## src/rtl/spi_cs_sequencer.sv

```systemverilog
// spi_cs_sequencer
// Clocked chip-select sequencer. It decodes a binary slave index into
// NUM_OUT_LINES active-low chip selects and enforces CS-to-SCLK setup,
// SCLK-to-CS hold and a minimum all-deselected gap between transactions.
//
// Ports:
//   clk                  block clock, rising edge
//   rst                  asynchronous active-high reset
//   spi_select           binary slave index, sampled only in IDLE
//   spi_master_active_n  master transaction request, active-low
//   spi_csn              registered chip selects, active-low, at most one low
//   cs_ready             registered, high only in ACTIVE (master may clock SCLK)
//   busy                 registered, high in every state except IDLE
//   sel_err              (SPI_CS_SEQ_ERR_EN only) sticky out-of-range select flag
//   err_clr              (SPI_CS_SEQ_ERR_EN only) clears sel_err; a new error wins
//
// Optional feature macro: SPI_CS_SEQ_ERR_EN. When defined, an out-of-range
// select sets sel_err and goes straight to GAP without granting cs_ready.
// When undefined, an out-of-range select runs the full sequence with no CSn low.

module spi_cs_sequencer #(
    parameter int unsigned NUM_OUT_LINES = 8,
    parameter int unsigned SEL_WIDTH     = 3,
    parameter int unsigned SETUP_CYCLES  = 2,
    parameter int unsigned HOLD_CYCLES   = 2,
    parameter int unsigned GAP_CYCLES    = 4
) (
    input  logic                     clk,
    input  logic                     rst,
    input  logic [SEL_WIDTH-1:0]     spi_select,
    input  logic                     spi_master_active_n,
`ifdef SPI_CS_SEQ_ERR_EN
    output logic                     sel_err,
    input  logic                     err_clr,
`endif
    output logic [NUM_OUT_LINES-1:0] spi_csn,
    output logic                     cs_ready,
    output logic                     busy
);

    localparam int unsigned MAX_SH  = (SETUP_CYCLES > HOLD_CYCLES) ? SETUP_CYCLES : HOLD_CYCLES;
    localparam int unsigned MAX_CYC = (MAX_SH > GAP_CYCLES) ? MAX_SH : GAP_CYCLES;
    localparam int unsigned CNT_W   = $clog2(((MAX_CYC > 0) ? MAX_CYC : 1) + 1);

    // Counters load N-1 on entry and the state exits on the edge that sees zero,
    // so each timed state lasts exactly N cycles.
    localparam logic [CNT_W-1:0] SETUP_LD = CNT_W'((SETUP_CYCLES > 0) ? SETUP_CYCLES - 1 : 0);
    localparam logic [CNT_W-1:0] HOLD_LD  = CNT_W'((HOLD_CYCLES  > 0) ? HOLD_CYCLES  - 1 : 0);
    localparam logic [CNT_W-1:0] GAP_LD   = CNT_W'((GAP_CYCLES   > 0) ? GAP_CYCLES   - 1 : 0);

    typedef enum logic [2:0] {
        S_IDLE,
        S_SETUP,
        S_ACTIVE,
        S_HOLD,
        S_GAP
    } state_t;

    // Where a deselect lands: GAP, or straight back to IDLE when no gap is required.
    localparam state_t GAP_NEXT = (GAP_CYCLES != 0) ? S_GAP : S_IDLE;
    localparam logic   GAP_BUSY = (GAP_CYCLES != 0) ? 1'b1 : 1'b0;

    state_t               state;
    logic [CNT_W-1:0]     cnt;
    logic [SEL_WIDTH-1:0] sel_q;
    logic [NUM_OUT_LINES-1:0] sel_csn_c;

    // One-cold decode of the incoming select; out-of-range indices decode to all high.
    always_comb begin
        sel_csn_c = '1;
        for (int unsigned i = 0; i < NUM_OUT_LINES; i++) begin
            sel_csn_c[i] = (SEL_WIDTH'(i) != spi_select);
        end
    end

`ifdef SPI_CS_SEQ_ERR_EN
    logic sel_ok_c;

    // Select range check; widened by one bit so NUM_OUT_LINES = 2**SEL_WIDTH fits.
    assign sel_ok_c = ({1'b0, spi_select} < (SEL_WIDTH + 1)'(NUM_OUT_LINES));
`endif

    // Sequencer state, timing counter and registered outputs.
    always_ff @(posedge clk or posedge rst) begin
        if (rst) begin
            state    <= S_IDLE;
            cnt      <= '0;
            sel_q    <= '0;
            spi_csn  <= '1;
            cs_ready <= 1'b0;
            busy     <= 1'b0;
`ifdef SPI_CS_SEQ_ERR_EN
            sel_err  <= 1'b0;
`endif
        end else begin
`ifdef SPI_CS_SEQ_ERR_EN
            // Clear first so a same-edge error set below takes precedence.
            if (err_clr) begin
                sel_err <= 1'b0;
            end
`endif
            case (state)
                S_IDLE: begin
                    if (!spi_master_active_n) begin
                        sel_q <= spi_select;
                        busy  <= 1'b1;
`ifdef SPI_CS_SEQ_ERR_EN
                        if (!sel_ok_c) begin
                            sel_err <= 1'b1;
                            state   <= GAP_NEXT;
                            cnt     <= GAP_LD;
                            busy    <= GAP_BUSY;
                        end else
`endif
                        if (SETUP_CYCLES != 0) begin
                            state   <= S_SETUP;
                            cnt     <= SETUP_LD;
                            spi_csn <= sel_csn_c;
                        end else begin
                            state    <= S_ACTIVE;
                            cs_ready <= 1'b1;
                            spi_csn  <= sel_csn_c;
                        end
                    end
                end

                S_SETUP: begin
                    // A release during setup aborts: deselect now, skip HOLD.
                    if (spi_master_active_n) begin
                        state   <= GAP_NEXT;
                        cnt     <= GAP_LD;
                        busy    <= GAP_BUSY;
                        spi_csn <= '1;
                    end else if (cnt == '0) begin
                        state    <= S_ACTIVE;
                        cs_ready <= 1'b1;
                    end else begin
                        cnt <= cnt - CNT_W'(1);
                    end
                end

                S_ACTIVE: begin
                    if (spi_master_active_n) begin
                        cs_ready <= 1'b0;
                        if (HOLD_CYCLES != 0) begin
                            state <= S_HOLD;
                            cnt   <= HOLD_LD;
                        end else begin
                            state   <= GAP_NEXT;
                            cnt     <= GAP_LD;
                            busy    <= GAP_BUSY;
                            spi_csn <= '1;
                        end
                    end
                end

                S_HOLD: begin
                    if (cnt == '0) begin
                        state   <= GAP_NEXT;
                        cnt     <= GAP_LD;
                        busy    <= GAP_BUSY;
                        spi_csn <= '1;
                    end else begin
                        cnt <= cnt - CNT_W'(1);
                    end
                end

                S_GAP: begin
                    // Requests are ignored here; a held request is seen in IDLE.
                    if (cnt == '0) begin
                        state <= S_IDLE;
                        busy  <= 1'b0;
                    end else begin
                        cnt <= cnt - CNT_W'(1);
                    end
                end

                default: begin
                    state    <= S_IDLE;
                    cnt      <= '0;
                    spi_csn  <= '1;
                    cs_ready <= 1'b0;
                    busy     <= 1'b0;
                end
            endcase
        end
    end

endmodule

```

## config.mk

```make
export PLATFORM = ihp-sg13g2
export DESIGN_NAME = spi_cs_sequencer
export DESIGN_NICKNAME = d
export VERILOG_FILES = /design/src/rtl/spi_cs_sequencer.sv
export SDC_FILE = /design/constraint.sdc
export NUM_CORES = 1
export LEC_CHECK = 0
export ABC_AREA = 1
export BUFFER_PORTS_ARGS = -buffer_cell sg13g2_buf_1
export CORE_AREA = 18 18 81 84
export DETAILED_ROUTE_END_ITERATION = 10
export DIE_AREA = 0 0 99 102
export GPL_TIMING_DRIVEN = 0
export PLACE_DENSITY = 0.62
export SYNTH_ARGS = -nofsm -noshare
export SYNTH_HDL_FRONTEND = slang
export SYNTH_SLANG_ARGS = --single-unit
```

## constraint.sdc

```tcl
create_clock -name clk -period 1 [get_ports clk]
set_input_delay 0.1 -clock clk [delete_from_list [all_inputs] [get_ports clk]]
set_output_delay 0.1 -clock clk [all_outputs]
set_load 0.02 [all_outputs]
```

==> impl_metrics.json <==
{
  "fanout_violations": 0,
  "root_buffer": "buf_2",
  "finalMaxSlewViolations": 0,
  "yosysWarnings": 1,
  "grt_antenna_before_repair": 0,
  "placed_cell_area_sq_um": 1840,
  "drv_cap": 0,
  "clock_sinks": 16,
  "relSlewSlack_pct": 90.8,
  "vias": 938,
  "crit_family": "simple AND/OR/NAND/NOR gates",
  "clk_pin_slew_ps": 60,
  "cell_internal_pwr_mw": 1.89,
  "hold_buffers": 0,
  "yosysSeqAreaShare_pct": 46.0,
  "routed_wl_microns": 3280,
  "setup_viol": 0,
  "io_pins": 16,
  "power_leakage_nw": 123,
  "ys_ff_latch": 16,
  "seq_power_share_pct": 43.9,
  "post-place-ws_ps": -192,
  "synthCells": 126,
  "grt_pass1_vias": 850,
  "clk_latency_ps": 200,
  "cts_tree": "done",
  "critPathMaxStageDelay_ps": 220,
  "drive_gt1_share_pct": 23.7,
  "avgRoutedWirePerCell_microns": 19.4,
  "gr-usage-metal2_pct": 14.6,
  "metal4_usage_pct": 0,
  "synth_area_sq_um": 1710,
  "combPwrFrac_pct": 47.5,
  "diodes": 0,
  "grt_max_degree": 9,
  "grt_pass1_wl_microns": 5260,
  "drtIter0Drc": 106,
  "fin_worst_skew_ps": 7.72,
  "min_period_ps": 981,
  "final_area_sq_um": 2140,
  "power_density_nw_per_um2": 1340,
  "fin_ws_ps": 18.7,
  "die_h_microns": 102,
  "fin_crit_sh_pct": 98.1,
  "required_ps": 1090,
  "cts_buffers": 5,
  "layout.nets": 177,
  "busiest_layer": "Metal2",
  "ant_nets": 0,
  "syn_avg_cell_area_sq_um": 13.5,
  "syn_to_final_growth_pct": 25.4,
  "syn_nets": 132,
  "start_kind": "register",
  "crit_type": "register to register",
  "start_util_pct": 42.5,
  "routed_via_density": 5.55,
  "p_switching_mw": 0.975,
  "clkPwrFrac_pct": 8.6,
  "hold_path_class": "input pin to async pin",
  "hold_violations": 0,
  "crit_arrival_ps": 1070,
  "fp.dieW_microns": 99,
  "cp_num_cells": 8,
  "drc": 0,
  "use_metal3_pct": 6.06,
  "gr-usage-all-layers_pct": 4.93,
  "grt_setup_unrepaired": "yes",
  "dp_hpwl_microns": 2350,
  "crit_buf_inv": 2,
  "status": "finished, final reports clean",
  "rows": 17,
  "cp_slowest_cell": "dfrbpq_2",
  "reg2reg_depth": 8,
  "path_cells": "nor2_2, buf_1, nand3_1, and2_1, buf_8, nand2_2, nand2_2, nand2_2",
  "core_area_sq_um": 4010,
  "dieArea_sq_um": 10100,
  "switching_share_pct": 34.1,
  "crit_path_end_kind": "register",
  "fmax_mhz": 1020,
  "worst_slew_pin_slew_ps": 231,
  "synthDistinctLibCells": 17,
  "htree_levels": 2,
  "grt_overflow": 0,
  "utilization_pct": 53.3,
  "cp_common_cell": "nand2_2",
  "peakVddDrop_mv": 14.5,
  "firstDrtPassIters": 4,
  "cts_buffer_depth": 2,
  "gp_congestion": 0.451,
  "numPortBuffers": 15,
  "path_max_fanout": 7,
  "tap_cells": 0
}
## final timing paths
kind | end | slack (ps) | from
worst max register to register | state[1] | 20 | state[0]
worst max-delay path | state[1] | 20 | state[0]
worst min-delay path | spi_csn[6] | 110 | rst
min in group clk | spi_csn[1] | 190 | spi_select[1]
worst min register to register | spi_csn[3] | 290 | spi_csn[3]
max in group asynchronous | spi_csn[1] | 330 | rst
## layout by cell type (no fill, tap or decap)
master and n:
nor2_2 4, buf_4 2, nor2_1 4, nor3_1 8, buf_2 6, a21oi_1 6
nor3_2 3, inv_1 14, nand2b_1 3, nand3_1 16, buf_16 1, buf_8 2
buf_1 34, nand2_2 14, xnor2_1 1, inv_2 4, and2_1 1, dfrbpq_1 12
nand3b_1 1, nand2_1 29, dfrbpq_2 4
## what timing repair did
item | 4_1_cts | 5_1_grt
pin swaps | 3 | 10
gates resized for setup | 8 | 15
setup buffers | 13 | 6
endpoints found under the setup margin | 11 | 16
## registers in the layout, summed over array words and instances (netlist names)
| register | flops |
|---|---|
| cnt | 3 |
| spi_csn | 8 |
| state | 3 |
| cs_ready | 1 |
| busy | 1 |
## worst reg2reg max path: cells and delay by family, from the launching register on
kind / cells / stage delay (ps)
AND/OR/NAND/NOR: 6 / 460
flip-flops: 1 / 220
buffers and inverters: 2 / 200
## routing by layer
layer | vias up | wire, microns
Metal5 | - | 0
Metal4 | 0 | 237
Metal3 | 51 | 1190
Metal2 | 388 | 1860
Metal1 | 499 | -
## Yosys cell counts
| library cell | instances | area share (%) |
|---|---|---|
| a21oi_1 | 6 | 3.2 |
| and2_1 | 1 | 0.53 |
| buf_4 | 1 | 0.85 |
| buf_8 | 1 | 1.4 |
| dfrbpq_1 | 16 | 46 |
| inv_1 | 15 | 4.8 |
| inv_2 | 3 | 1.3 |
| nand2_1 | 38 | 16 |
| nand2_2 | 5 | 3.2 |
| nand2b_1 | 3 | 1.6 |
| nand3_1 | 16 | 8.5 |
| nand3b_1 | 1 | 0.74 |
| nor2_1 | 4 | 1.7 |
| nor2_2 | 4 | 2.6 |
| nor3_1 | 9 | 4.8 |
| nor3_2 | 2 | 1.9 |
| xnor2_1 | 1 | 0.85 |
## final cells by class
cell class	instances	area, sq um
timing repair buffer	38	330
inverter	18	105
multi-input combinational	90	820
clock buffer	5	45.4
sequential	16	791
fill	255	1870
buffer	2	47.2
## per-stage QoR
step | power, mW | std cells | TNS, ps | hold WS (ps)
after floorplan | 2.00 | 126 | 0 | 240
after global placement | 2.20 | 141 | 0 | 274
after detailed placement | 2.25 | 145 | -1290 | 277
after CTS | 2.63 | 163 | 0 | 105
after global routing | 3.07 | 169 | -772 | 82.6
final | 2.86 | 169 | 0 | 110
## kinds of logic (layout without fill, tap and decap cells)
| family | Yosys count | in the layout | share of synthesized area (%) |
|---|---|---|---|
| flip-flops | 16 | 16 | 46.0 |
| AND/OR/NAND/NOR | 83 | 83 | 41.7 |
| XOR/XNOR | 1 | 1 | 0.851 |
| buffers and inverters | 20 | 63 | 8.30 |
| AO/OA/AOI/OAI | 6 | 6 | 3.19 |
## power by group through the flow
stage | clock network, mW | registers [mW] | logic, mW
5_1_grt | 0.290 | 1.28 | 1.51
2_1_floorplan | 0 | 1.26 | 0.732
3_3_place_gp | 0 | 1.26 | 0.937
3_5_place_dp | 0 | 1.27 | 0.982
6_report | 0.247 | 1.25 | 1.36
4_1_cts | 0.255 | 1.25 | 1.13
Note: power is estimated with default switching activity, not from simulation.
